[config.mk]
export PLATFORM = asap7
export DESIGN_NAME = regfile_stream_reader
export DESIGN_NICKNAME = d
export VERILOG_FILES = /design/src/rtl/regfile_stream_reader.sv
export SDC_FILE = /design/constraint.sdc
export NUM_CORES = 1
export LEC_CHECK = 0
export BUFFER_PORTS_ARGS = -buffer_cell BUFx2_ASAP7_75t_R
export CORE_MARGIN = 2.5
export CORE_UTILIZATION = 52
export CORNER = TC
export DETAILED_ROUTE_END_ITERATION = 10
export PLACE_DENSITY = 0.8
export SLEW_MARGIN = 20
export SYNTH_ARGS = -nofsm -noshare
export SYNTH_HDL_FRONTEND = slang
export SYNTH_SLANG_ARGS = --single-unit
[constraint.sdc]
# times in ps, capacitances in fF
create_clock -name clk -period 270 [get_ports clk]
set_clock_uncertainty 20 [all_clocks]
set_input_delay 0 -clock clk [delete_from_list [all_inputs] [get_ports clk]]
set_output_delay 0 -clock clk [all_outputs]
set_load 1 [all_outputs]
[src/rtl/regfile_stream_reader.sv]
// Read-side sequencer: walks an address range on a register-file read port and streams words out.
// Optional XOR checksum of streamed words: define REGFILE_STREAM_READER_CHECKSUM_EN.
module regfile_stream_reader #(
    parameter int unsigned DATA_WIDTH = 16,
    parameter int unsigned ADDR_WIDTH = 3
) (
    input  logic                  clk,
    input  logic                  rst,
    input  logic                  start,
    input  logic [ADDR_WIDTH-1:0] startAddr,
    input  logic [ADDR_WIDTH-1:0] endAddr,
    output logic [ADDR_WIDTH-1:0] rdAddr,
    input  logic [DATA_WIDTH-1:0] rdData,
    output logic [DATA_WIDTH-1:0] outData,
    output logic [ADDR_WIDTH-1:0] outAddr,
    output logic                  outValid,
    input  logic                  outReady,
    output logic                  busy,
    output logic                  done
`ifdef REGFILE_STREAM_READER_CHECKSUM_EN
    ,
    output logic [DATA_WIDTH-1:0] checksum
`endif
);

    typedef enum logic [1:0] {
        S_IDLE = 2'd0,
        S_READ = 2'd1,
        S_OUT  = 2'd2,
        S_DONE = 2'd3
    } state_e;

    state_e                state_q, state_d;
    logic [ADDR_WIDTH-1:0] cur_addr_q, cur_addr_d;
    logic [ADDR_WIDTH-1:0] end_addr_q, end_addr_d;
    logic [ADDR_WIDTH-1:0] rd_addr_q, rd_addr_d;
    logic [DATA_WIDTH-1:0] out_data_q, out_data_d;
    logic [ADDR_WIDTH-1:0] out_addr_q, out_addr_d;
    logic                  out_valid_q, out_valid_d;
    logic                  busy_q, busy_d;
    logic                  done_q, done_d;
    logic [ADDR_WIDTH-1:0] next_addr;
`ifdef REGFILE_STREAM_READER_CHECKSUM_EN
    logic [DATA_WIDTH-1:0] checksum_q, checksum_d;
`endif

    assign next_addr = ADDR_WIDTH'(cur_addr_q + 1'b1);

    // Next-state and registered-output decode; status flags follow the next state.
    always_comb begin
        state_d    = state_q;
        cur_addr_d = cur_addr_q;
        end_addr_d = end_addr_q;
        rd_addr_d  = rd_addr_q;
        out_data_d = out_data_q;
        out_addr_d = out_addr_q;
`ifdef REGFILE_STREAM_READER_CHECKSUM_EN
        checksum_d = checksum_q;
`endif
        unique case (state_q)
            S_IDLE: begin
                rd_addr_d = '0;
                if (start) begin
                    cur_addr_d = startAddr;
                    end_addr_d = endAddr;
                    rd_addr_d  = startAddr;
                    state_d    = S_READ;
`ifdef REGFILE_STREAM_READER_CHECKSUM_EN
                    checksum_d = '0;
`endif
                end
            end
            S_READ: begin
                out_data_d = rdData;
                out_addr_d = cur_addr_q;
                state_d    = S_OUT;
            end
            S_OUT: begin
                if (outReady) begin
`ifdef REGFILE_STREAM_READER_CHECKSUM_EN
                    checksum_d = checksum_q ^ out_data_q;
`endif
                    if (cur_addr_q == end_addr_q) begin
                        rd_addr_d = '0;
                        state_d   = S_DONE;
                    end else begin
                        cur_addr_d = next_addr;
                        rd_addr_d  = next_addr;
                        state_d    = S_READ;
                    end
                end
            end
            S_DONE: begin
                rd_addr_d = '0;
                state_d   = S_IDLE;
            end
            default: state_d = S_IDLE;
        endcase
        out_valid_d = (state_d == S_OUT);
        busy_d      = (state_d != S_IDLE);
        done_d      = (state_d == S_DONE);
    end

    always_ff @(posedge clk) begin
        if (rst) begin
            state_q     <= S_IDLE;
            cur_addr_q  <= '0;
            end_addr_q  <= '0;
            rd_addr_q   <= '0;
            out_data_q  <= '0;
            out_addr_q  <= '0;
            out_valid_q <= 1'b0;
            busy_q      <= 1'b0;
            done_q      <= 1'b0;
`ifdef REGFILE_STREAM_READER_CHECKSUM_EN
            checksum_q  <= '0;
`endif
        end else begin
            state_q     <= state_d;
            cur_addr_q  <= cur_addr_d;
            end_addr_q  <= end_addr_d;
            rd_addr_q   <= rd_addr_d;
            out_data_q  <= out_data_d;
            out_addr_q  <= out_addr_d;
            out_valid_q <= out_valid_d;
            busy_q      <= busy_d;
            done_q      <= done_d;
`ifdef REGFILE_STREAM_READER_CHECKSUM_EN
            checksum_q  <= checksum_d;
`endif
        end
    end

    assign rdAddr   = rd_addr_q;
    assign outData  = out_data_q;
    assign outAddr  = out_addr_q;
    assign outValid = out_valid_q;
    assign busy     = busy_q;
    assign done     = done_q;
`ifdef REGFILE_STREAM_READER_CHECKSUM_EN
    assign checksum = checksum_q;
`endif

endmodule
==> impl_results.rst, run 1 <==
.. list-table::
   :header-rows: 1

   * - Metric
     - Value
   * - Setup_tns
     - 0 ps
   * - Final standard cell count with taps included and fillers excluded
     - 344
   * - M3 WL
     - 328 um
   * - Crit path arrival time
     - 282 ps
   * - Upper clock frequency limit
     - 3805 MHz
   * - Number of cell rows
     - 23
   * - Register cell area after layout
     - 9.637 um^2
   * - Signed area change from the synthesized netlist to the final layout
     - 49.03%
   * - Filler cell count in the final layout
     - 179
   * - Worst R2R Start
     - end_addr_q[0]
   * - Synthesis Warnings
     - 1
   * - Share of layout cells above drive strength 1
     - 61.07%
   * - Sum of routed wire length over all layers
     - 641 um
   * - Leading post-synthesis cells by instance count
     - INVx1_ASAP7_75t_R, DFFHQNx1_ASAP7_75t_R, OA211x2_ASAP7_75t_R
   * - Post-synth cell types
     - 23
   * - Worst setup path class
     - reg2reg
   * - Cells on worst reg2reg path
     - 5
   * - HP Class
     - in2reg
   * - Number of global-route vias before repair
     - 2095
   * - Number of placed cells counting well taps
     - 263
   * - Syn_area_per_cell
     - 0.1287 um^2
   * - Max Slew Vio Count
     - 0
   * - Wire length on M4
     - 53 um
   * - Placeable core region
     - 39.91 um^2
   * - Dominant cell by count in the synthesized netlist
     - INVx1_ASAP7_75t_R
   * - Final count of negative-setup-slack endpoints
     - 0
   * - Effective utilization at floorplan
     - 54.84%
   * - Startpoint types
     - register
   * - Final layout net count
     - 324
   * - Internal reg-to-reg setup slack
     - 7 ps
   * - Average routed wire per standard cell
     - 1.863 um
   * - Largest net degree at the start of global routing
     - 22
   * - Total congestion overflow after global routing
     - 0
   * - Overall fraction of global-route tracks in use
     - 5.904%
   * - Footprint of the multi-input gates
     - 9.681 um^2
   * - Insertion delay to the later sink of the worst-skew pair
     - 51 ps
   * - Total design power
     - 383.5 uW
   * - Number of post-CTS setup repair buffers
     - 0
   * - Largest cells by area after synthesis
     - DFFHQNx1_ASAP7_75t_R, OA211x2_ASAP7_75t_R, AO21x1_ASAP7_75t_R, INVx1_ASAP7_75t_R, BUFx2_ASAP7_75t_R
   * - Worst-case hold path end point
     - cur_addr_q[1]
   * - Drt first pass iters
     - 4
   * - Top layer reached by signal wires
     - M5
   * - Max-Slew Margin vs Limit
     - 65.99%
   * - Kind of cell adding the most delay to the critical path
     - simple AND/OR/NAND/NOR gates
   * - Final weighted congestion in routability-driven placement
     - 0.5276
   * - Final design instance area without fill
     - 32.62 um^2
   * - Portion of the clock cycle consumed by the worst path in the final layout
     - 97.33%
   * - Number of sinks on the clock net
     - 33
   * - Synthesized instance count
     - 170
   * - Setup repair after global routing missed its margin
     - no
   * - Clock tree from TritonCTS
     - done
   * - Clock-pin slew on the worst setup and hold paths
     - 29 ps
   * - Result of the run
     - finished, final reports clean
   * - Via count
     - 2087
   * - Required time of the critical path
     - 289 ps
   * - Worst VDD drop
     - 4.130 mV
   * - Crit-path cells
     - XOR2x1, OR5x1, BUFx3, OR3x1, INVx1
   * - IO buf count
     - 50
   * - Vertical die dimension
     - 11.49 um
   * - Top-level I/O count
     - 51
   * - Ant. Diodes
     - 0
   * - Area share of the largest cell type after synthesis
     - 43.97%
   * - Critical path's largest stage delay
     - 66 ps
   * - Max Buffers Root-to-Sink
     - 2
   * - Post-Synthesis Cell Area
     - 21.89 um^2
   * - Seq/Total Area, Yosys
     - 43.97%
   * - Via density per instance
     - 6.067
   * - Endpoint of the worst-slack reg-to-reg timing path
     - done
   * - Largest area contributor in the synthesized netlist
     - DFFHQNx1_ASAP7_75t_R
   * - DRC
     - 0
   * - Worst slack on hold paths
     - 2.078 ps
   * - Top fanout value on the critical path
     - 4
   * - Areal power density over the cells
     - 11760 nW/um^2
   * - Iter 0 DRT Violations
     - 26
   * - Static Leakage
     - 29.55 nW
   * - Clock period minus final worst setup slack
     - 262.8 ps
   * - CTS H-Tree Depth
     - 2
   * - Share of synthesized registers carrying an async set or reset
     - 0%
   * - Number of cells on the worst hold path
     - 6
   * - Antenna-violating nets left
     - 0
   * - Hpwl dp
     - 427.9 um
   * - Final hold violations
     - 0
   * - Routed length on M2
     - 218 um
   * - Clock root buffer
     - BUFx2_ASAP7_75t_R
   * - Register bit total from synthesis
     - 33
   * - Type of destination of the critical path
     - register
   * - Most used flip-flop cell after synthesis
     - DFFHQNx1_ASAP7_75t_R
   * - Synthesized netlist net count
     - 196
   * - Cell with the largest stage delay on the worst path
     - DFFHQNx1_ASAP7_75t_R
   * - Maximum capacitance violations
     - 0
   * - Actual transition at the worst max-transition pin
     - 108.8 ps
   * - Worst path buffer plus inverter count
     - 2
   * - Overall die area
     - 132.0 um^2
   * - Die span in x
     - 11.49 um
   * - Inserted Clock Buffers
     - 5
   * - Standard cell area after detailed placement
     - 26.65 um^2
   * - First-pass GRT wire length
     - 1014 um
   * - Startpoint of the worst hold path
     - startAddr[1]
==> repair_timing <==
action / CTS / global route
resized for setup: 0 / 1
hold buffers: 74 / 0
hold endpoints to repair: 29 / 0
setup endpoints to repair: 0 / 3
==> sequential cells by signal, indices dropped and copies added, names as in the netlist <==
name,cells
outData,16
cur_addr_q,3
end_addr_q,3
outAddr,3
rdAddr,3
state_q,2
busy,1
done,1
outValid,1
==> power breakdown <==
part / internal (mW) / switching (mW) / leakage (nW)
clock network: 0.0292 / 0.0461 / 0.546
registers: 0.167 / 0.00709 / 7.46
logic: 0.0762 / 0.0574 / 21.5
total: 0.273 / 0.111 / 29.5
==> per-layer routing <==
layer  track usage, %  up-vias
M1                  -      830
M2              10.58     1088
M3              12.86      125
M4              2.362       44
M5              2.716        0
M6                  0        0
M7                  0        -
==> cells in the final DEF (no fill, tap or decap), drive strengths merged <==
cell type / netlist / layout
OAI21: 3 / 3
AO22: 1 / 1
AND4: 1 / 1
AO32: 3 / 3
XOR2: 4 / 4
NAND2: 6 / 6
OA211: 28 / 28
INV: 34 / 34
DFFHQN: 33 / 33
AND3: 2 / 2
OR2: 3 / 3
BUF: 13 / 141
AOI21: 1 / 1
OR3: 3 / 3
AO31: 2 / 2
OR5: 1 / 1
NAND3: 1 / 1
OA21: 2 / 2
AND2: 2 / 2
AO21: 26 / 26
NOR2: 1 / 1
==> per-stage QoR <==
step / setup WS [ps] / util [%]
floorplan: 7.251 / -
global placement: 16.01 / 66.79
detailed placement: 9.635 / 66.79
CTS: 8.982 / 81.70
global route: 3.251 / 81.73
finish: 7.205 / 81.73
==> worst min-delay path, stage by stage <==
cell and delay (ps):
BUFx2_ASAP7_75t_R 15, BUFx2_ASAP7_75t_R 19, BUFx2_ASAP7_75t_R 18, OA21x2_ASAP7_75t_R 16
OAI21x1_ASAP7_75t_R 12, OAI21x1_ASAP7_75t_R 10
==> area by class of cell <==
| type | count | share of cell area (%) |
|---|---|---|
| Timing Repair Buffer | 134 | 30.40 |
| Multi-Input combinational cell | 90 | 29.68 |
| Sequential cell | 33 | 29.55 |
| Inverter | 34 | 4.560 |
| Tap cell | 46 | 4.113 |
| Clock buffer | 7 | 1.699 |
==> logic make-up (layout without fill, tap and decap cells) <==
group / count (synthesis) / in the layout / synth area share [%]
AO/OA/AOI/OAI: 66 / 66 / 32.71
buffers and inverters: 47 / 175 / 11.79
flip-flops: 33 / 33 / 43.97
AND/OR/NAND/NOR: 20 / 20 / 8.528
XOR/XNOR: 4 / 4 / 2.998
==> worst max-delay path by stage <==
stage	slack, ps	from	to	depth (start not counted)
finish	7	end_addr_q[0]	done	5
global route	3	state_q[1]	outData[4]	5
CTS	9	state_q[1]	outData[2]	5
detailed placement	10	end_addr_q[0]	done	5
global placement	16	end_addr_q[0]	done	5
floorplan	7	cur_addr_q[1]	cur_addr_q[2]	5
No activity file was read; power rests on OpenSTA's default activity.
==> run 2: changes to the inputs <==
- SETUP_SLACK_MARGIN: unset -> 50.0
==> impl_results.rst, run 2 (synthesized netlist as in run 1, its figures left out) <==
.. list-table::
   :header-rows: 1

   * - Metric
     - Value
   * - Result of the run
     - finished, final reports clean
   * - Footprint of the multi-input gates
     - 9.827 um^2 (+1.5%)
   * - Average routed wire per standard cell
     - 2.006 um (+7.6%)
   * - Top fanout value on the critical path
     - 4 (unchanged)
   * - Clock-pin slew on the worst setup and hold paths
     - 35 ps (+6 ps)
   * - IO buf count
     - 50 (unchanged)
   * - Maximum capacitance violations
     - 0 (unchanged)
   * - Clock period minus final worst setup slack
     - 256.3 ps (-6.473 ps)
   * - Final count of negative-setup-slack endpoints
     - 0 (unchanged)
   * - Filler cell count in the final layout
     - 171 (-4.5%)
   * - Overall fraction of global-route tracks in use
     - 6.369% (+0.46 points)
   * - Number of cells on the worst hold path
     - 6 (unchanged)
   * - Top-level I/O count
     - 51 (unchanged)
   * - Clock tree from TritonCTS
     - done
   * - Signed area change from the synthesized netlist to the final layout
     - 54.09%
   * - Iter 0 DRT Violations
     - 53 (+100%)
   * - Upper clock frequency limit
     - 3901 MHz (+2.5%)
   * - Most common cell after layout, fill and taps aside
     - BUFx2_ASAP7_75t_R
   * - Largest net degree at the start of global routing
     - 20 (-9.1%)
   * - Number of placed cells counting well taps
     - 263 (unchanged)
   * - M3 WL
     - 367 um (+12%)
   * - Max Buffers Root-to-Sink
     - 2 (unchanged)
   * - Portion of the clock cycle consumed by the worst path in the final layout
     - 94.93% (-2.4 points)
   * - Register cell area after layout
     - 9.637 um^2 (unchanged)
   * - Drt first pass iters
     - 4 (unchanged)
   * - Number of sinks on the clock net
     - 33 (unchanged)
   * - Final standard cell count with taps included and fillers excluded
     - 353 (+2.6%)
   * - Setup repair after global routing missed its margin
     - yes
   * - Worst VDD drop
     - 4.500 mV (+9.0%)
   * - Antenna-violating nets left
     - 0 (unchanged)
   * - Startpoint of the worst hold path
     - rst
   * - Worst-case hold path end point
     - state_q[1]
   * - Worst setup path class
     - reg2reg
   * - Die span in x
     - 11.49 um (unchanged)
   * - Insertion delay to the later sink of the worst-skew pair
     - 54 ps (+2 ps)
   * - Max-Slew Margin vs Limit
     - 71.49% (+5.5 points)
   * - Inserted Clock Buffers
     - 5 (unchanged)
   * - Via density per instance
     - 6.303 (+3.9%)
   * - Hpwl dp
     - 429.2 um (+0.30%)
   * - Total congestion overflow after global routing
     - 0 (unchanged)
   * - Required time of the critical path
     - 299 ps (+10 ps)
   * - Share of layout cells above drive strength 1
     - 63.19% (+2.1 points)
   * - Ant. Diodes
     - 0 (unchanged)
   * - Overall die area
     - 132.0 um^2 (unchanged)
   * - Placeable core region
     - 39.91 um^2 (unchanged)
   * - Flip-flop count of the largest register, all copies and words added
     - 16 (unchanged)
   * - Areal power density over the cells
     - 11730 nW/um^2 (-0.20%)
   * - Static Leakage
     - 30.85 nW (+4.4%)
   * - Clock root buffer
     - BUFx2_ASAP7_75t_R
   * - Final hold violations
     - 0 (unchanged)
   * - DRC
     - 0 (unchanged)
   * - Final layout net count
     - 332 (+2.5%)
   * - Final weighted congestion in routability-driven placement
     - 0.5318 (+0.80%)
   * - Vertical die dimension
     - 11.49 um (unchanged)
   * - Max Slew Vio Count
     - 0 (unchanged)
   * - Number of cell rows
     - 23 (unchanged)
   * - CTS H-Tree Depth
     - 2 (unchanged)
   * - Type of destination of the critical path
     - register
   * - First-pass GRT wire length
     - 1076 um (+6.1%)
   * - Cells on worst reg2reg path
     - 4 (-1)
   * - HP Class
     - in2reg
   * - Endpoint of the worst-slack reg-to-reg timing path
     - cur_addr_q[0]
   * - Via count
     - 2225 (+6.6%)
   * - Number of global-route vias before repair
     - 2152 (+2.7%)
   * - Most frequent cells in the layout
     - BUFx2_ASAP7_75t_R, INVx1_ASAP7_75t_R, DFFHQNx1_ASAP7_75t_R
   * - Startpoint types
     - register
   * - Internal reg-to-reg setup slack
     - 14 ps (+6 ps)
   * - Sum of routed wire length over all layers
     - 708 um (+10%)
   * - Crit path arrival time
     - 285 ps (+3 ps)
   * - Worst R2R Start
     - cur_addr_q[2]
   * - Setup_tns
     - 0 ps (unchanged)
   * - Effective utilization at floorplan
     - 54.84% (unchanged)
   * - Wire length on M4
     - 68 um (+28%)
   * - Final standard cell utilization of the core
     - 84.51% (+2.8 points)
   * - Routed length on M2
     - 226 um (+3.7%)
   * - Actual transition at the worst max-transition pin
     - 91.25 ps (-17.58 ps)
-- run 2: worst max-delay path, stage by stage (launching register included) --
cell                  delay [ps]
DFFHQNx1_ASAP7_75t_R          63
XOR2x2_ASAP7_75t_R            32
OR5x1_ASAP7_75t_R             60
OA211x2_ASAP7_75t_R           44
AO32x1_ASAP7_75t_R            33
-- run 2: routing by layer --
layer  vias up  global-route usage [%]  part of all wire, %
M5           0                   2.624                  6.5
M3         201                   13.90                   52
M4          43                   2.422                  9.6
M7           -                       0                    0
M2        1135                   11.75                   32
M1         846                       -                    -
M6           0                       0                    0
-- run 2: metrics by stage --
step | total power [mW] | cell area [um^2] | worst slack, ps | hold WS (ps)
after floorplan | 0.2610 | 21.94 | 7.375 | -25.29
after global placement | 0.2872 | 26.68 | 17.58 | -0.3180
after detailed placement | 0.2896 | 26.68 | 13.43 | 0.3897
after CTS | 0.3893 | 33.58 | 15.59 | 0.2768
after global routing | 0.4056 | 33.72 | 11.82 | 0.8002
final | 0.3957 | 33.72 | 13.68 | 2.493
-- run 2: report_power, final --
| part | leakage, nW | switching, mW | internal (mW) | total, mW |
|---|---|---|---|---|
| clock | 0.622 | 0.0510 | 0.0306 | 0.0816 |
| sequential | 7.46 | 0.00706 | 0.167 | 0.174 |
| combinational | 22.8 | 0.0605 | 0.0792 | 0.140 |
| total | 30.9 | 0.119 | 0.277 | 0.396 |
-- run 2: layout make-up --
class                   instances  area share, %
flip-flops and latches         33          28.58
well taps                      46          3.978
multi-input cells              90          29.14
clock inverters                 1         0.2162
repair buffers                142          31.95
clock buffers                   7          1.643
inverters                      34          4.496
-- run 2: how the worst max path moves through the flow --
| stage | startpoint | endpoint | cells past startpoint |
|---|---|---|---|
| floorplan | cur_addr_q[1] | cur_addr_q[2] | 5 |
| global placement | end_addr_q[0] | done | 5 |
| detailed placement | end_addr_q[0] | done | 5 |
| CTS | cur_addr_q[1] | cur_addr_q[0] | 4 |
| global route | cur_addr_q[0] | done | 5 |
| finish | cur_addr_q[2] | cur_addr_q[0] | 4 |
-- run 2: repair_timing --
item,CTS,global route
pin swaps,3,6
setup buffers,8,1
resized for setup,6,2
hold buffers,73,0
setup endpoints to repair,30,30
hold endpoints to repair,30,0
==> run 3: changes to the inputs <==
- RECOVER_POWER: unset -> 50
==> impl_results.rst, run 3 (synthesized netlist as in run 1, its figures left out) <==
.. list-table::
   :header-rows: 1

   * - Metric
     - Value
   * - Result of the run
     - finished, final reports clean
   * - Upper clock frequency limit
     - 3907 MHz (+0.15%)
   * - Clock period minus final worst setup slack
     - 255.9 ps (-0.3754 ps)
   * - Number of cell rows
     - 23 (unchanged)
   * - Type of destination of the critical path
     - register
   * - Worst R2R Start
     - cur_addr_q[0]
   * - Drt first pass iters
     - 3 (-1)
   * - Clock-pin slew on the worst setup and hold paths
     - 31 ps (-4 ps)
   * - Endpoint of the worst-slack reg-to-reg timing path
     - cur_addr_q[2]
   * - IO buf count
     - 50 (unchanged)
   * - Worst-case hold path end point
     - state_q[1]
   * - Worst slack on hold paths
     - 3.344 ps (+0.8503 ps)
   * - Worst VDD drop
     - 4.424 mV (-1.7%)
   * - Max-Slew Margin vs Limit
     - 71.00% (-0.49 points)
   * - Filler cell count in the final layout
     - 174 (+1.8%)
   * - Via count
     - 2233 (+0.36%)
   * - Average routed wire per standard cell
     - 2.011 um (+0.28%)
   * - Largest net degree at the start of global routing
     - 20 (unchanged)
   * - Most common cell after layout, fill and taps aside
     - BUFx2_ASAP7_75t_R
   * - Startpoint types
     - register
   * - Max Slew Vio Count
     - 0 (unchanged)
   * - Vertical die dimension
     - 11.49 um (unchanged)
   * - Most frequent cells in the layout
     - BUFx2_ASAP7_75t_R, INVx1_ASAP7_75t_R, DFFHQNx1_ASAP7_75t_R
   * - Areal power density over the cells
     - 11740 nW/um^2 (about the same)
   * - Flip-flop count of the largest register, all copies and words added
     - 16 (unchanged)
   * - DRC
     - 0 (unchanged)
   * - Required time of the critical path
     - 303 ps (+4 ps)
   * - Total congestion overflow after global routing
     - 0 (unchanged)
   * - Via density per instance
     - 6.326 (+0.36%)
   * - Overall die area
     - 132.0 um^2 (unchanged)
   * - Top fanout value on the critical path
     - 4 (unchanged)
   * - Setup_tns
     - 0 ps (unchanged)
   * - Clock tree from TritonCTS
     - done
   * - Effective utilization at floorplan
     - 54.84% (unchanged)
   * - Share of layout cells above drive strength 1
     - 62.54% (-0.65 points)
   * - Sum of routed wire length over all layers
     - 710 um (+0.28%)
   * - Inserted Clock Buffers
     - 5 (unchanged)
   * - Standard cell area after detailed placement
     - 26.68 um^2 (unchanged)
   * - Number of global-route vias before repair
     - 2152 (unchanged)
   * - Worst setup path class
     - reg2reg
   * - Hpwl dp
     - 429.2 um (unchanged)
   * - Static Leakage
     - 30.64 nW (-0.68%)
   * - Die span in x
     - 11.49 um (unchanged)
   * - Signed area change from the synthesized netlist to the final layout
     - 53.63%
   * - Iter 0 DRT Violations
     - 58 (+9.4%)
   * - Insertion delay to the later sink of the worst-skew pair
     - 53 ps (about the same)
   * - Footprint of the multi-input gates
     - 9.769 um^2 (-0.59%)
   * - Portion of the clock cycle consumed by the worst path in the final layout
     - 94.79% (-0.14 points)
   * - Final weighted congestion in routability-driven placement
     - 0.5318 (unchanged)
   * - Clock root buffer
     - BUFx2_ASAP7_75t_R
   * - Final layout net count
     - 332 (unchanged)
   * - Final hold violations
     - 0 (unchanged)
   * - Internal reg-to-reg setup slack
     - 14 ps (about the same)
   * - Actual transition at the worst max-transition pin
     - 92.80 ps (+1.556 ps)
   * - Final design instance area without fill
     - 33.62 um^2 (-0.30%)
   * - HP Class
     - in2reg
   * - Placeable core region
     - 39.91 um^2 (unchanged)
   * - Final count of negative-setup-slack endpoints
     - 0 (unchanged)
   * - Register cell area after layout
     - 9.637 um^2 (unchanged)
   * - Total design power
     - 394.6 uW (-0.27%)
   * - Number of cells on the worst hold path
     - 6 (unchanged)
   * - CTS H-Tree Depth
     - 2 (unchanged)
   * - Max Buffers Root-to-Sink
     - 2 (unchanged)
   * - Number of sinks on the clock net
     - 33 (unchanged)
   * - Maximum capacitance violations
     - 0 (unchanged)
   * - Antenna-violating nets left
     - 0 (unchanged)
   * - Top-level I/O count
     - 51 (unchanged)
   * - Crit path arrival time
     - 289 ps (+4 ps)
   * - Overall fraction of global-route tracks in use
     - 6.369% (unchanged)
   * - First-pass GRT wire length
     - 1076 um (unchanged)
   * - Ant. Diodes
     - 0 (unchanged)
   * - Cells on worst reg2reg path
     - 5 (+1)
   * - Startpoint of the worst hold path
     - rst
   * - Setup repair after global routing missed its margin
     - yes
==> run 3: power breakdown <==
group          switching (mW)  internal, mW
Sequential            0.00695         0.167
Combinational          0.0603        0.0785
Clock                  0.0509        0.0307
Total                   0.118         0.276
==> run 3: worst max-delay path, stage by stage (launching register included) <==
cell	delay, ps
DFFHQNx1_ASAP7_75t_R	65
XOR2x1_ASAP7_75t_R	33
OR5x1_ASAP7_75t_R	60
BUFx3_ASAP7_75t_R	27
AO31x2_ASAP7_75t_R	18
OA211x2_ASAP7_75t_R	34
==> run 3: area by class of cell <==
type / instances / share of cell area [%]
flip-flops and latches: 33 / 28.66
well taps: 46 / 3.990
multi-input cells: 90 / 29.05
inverters: 34 / 4.467
clock buffers: 7 / 1.648
repair buffers: 142 / 31.96
clock inverters: 1 / 0.2168
==> run 3: repair_timing <==
item / in CTS / in global routing
endpoints found under the setup margin: 30 / 30
pin swaps: 3 / 6
gates resized for setup: 6 / 2
setup buffers: 8 / 1
hold buffers: 73 / 0
hold endpoints to repair: 30 / 0
==> run 3: how the worst max path moves through the flow <==
stage | end | cells past startpoint | start
2_1_floorplan | cur_addr_q[2] | 5 | cur_addr_q[1]
3_3_place_gp | done | 5 | end_addr_q[0]
3_5_place_dp | done | 5 | end_addr_q[0]
4_1_cts | cur_addr_q[0] | 4 | cur_addr_q[1]
5_1_grt | done | 5 | cur_addr_q[0]
6_report | cur_addr_q[2] | 5 | cur_addr_q[0]
==> run 3: layer usage <==
metal	vias to the layer above	global-route usage, %	wire length [um]
M1	846	-	-
M2	1153	11.75	229
M3	192	13.90	366
M4	42	2.422	67
M5	0	2.624	47
M6	0	0	0
M7	-	0	0
==> run 3: stage by stage <==
step           utilization [%]  cells  setup WS, ps
3_5_place_dp             66.86    263         13.43
3_3_place_gp             66.86    263         17.58
5_1_grt                  84.25    353         11.82
4_1_cts                  84.14    352         15.59
2_1_floorplan                -    170         7.375
6_report                 84.25    353         14.05
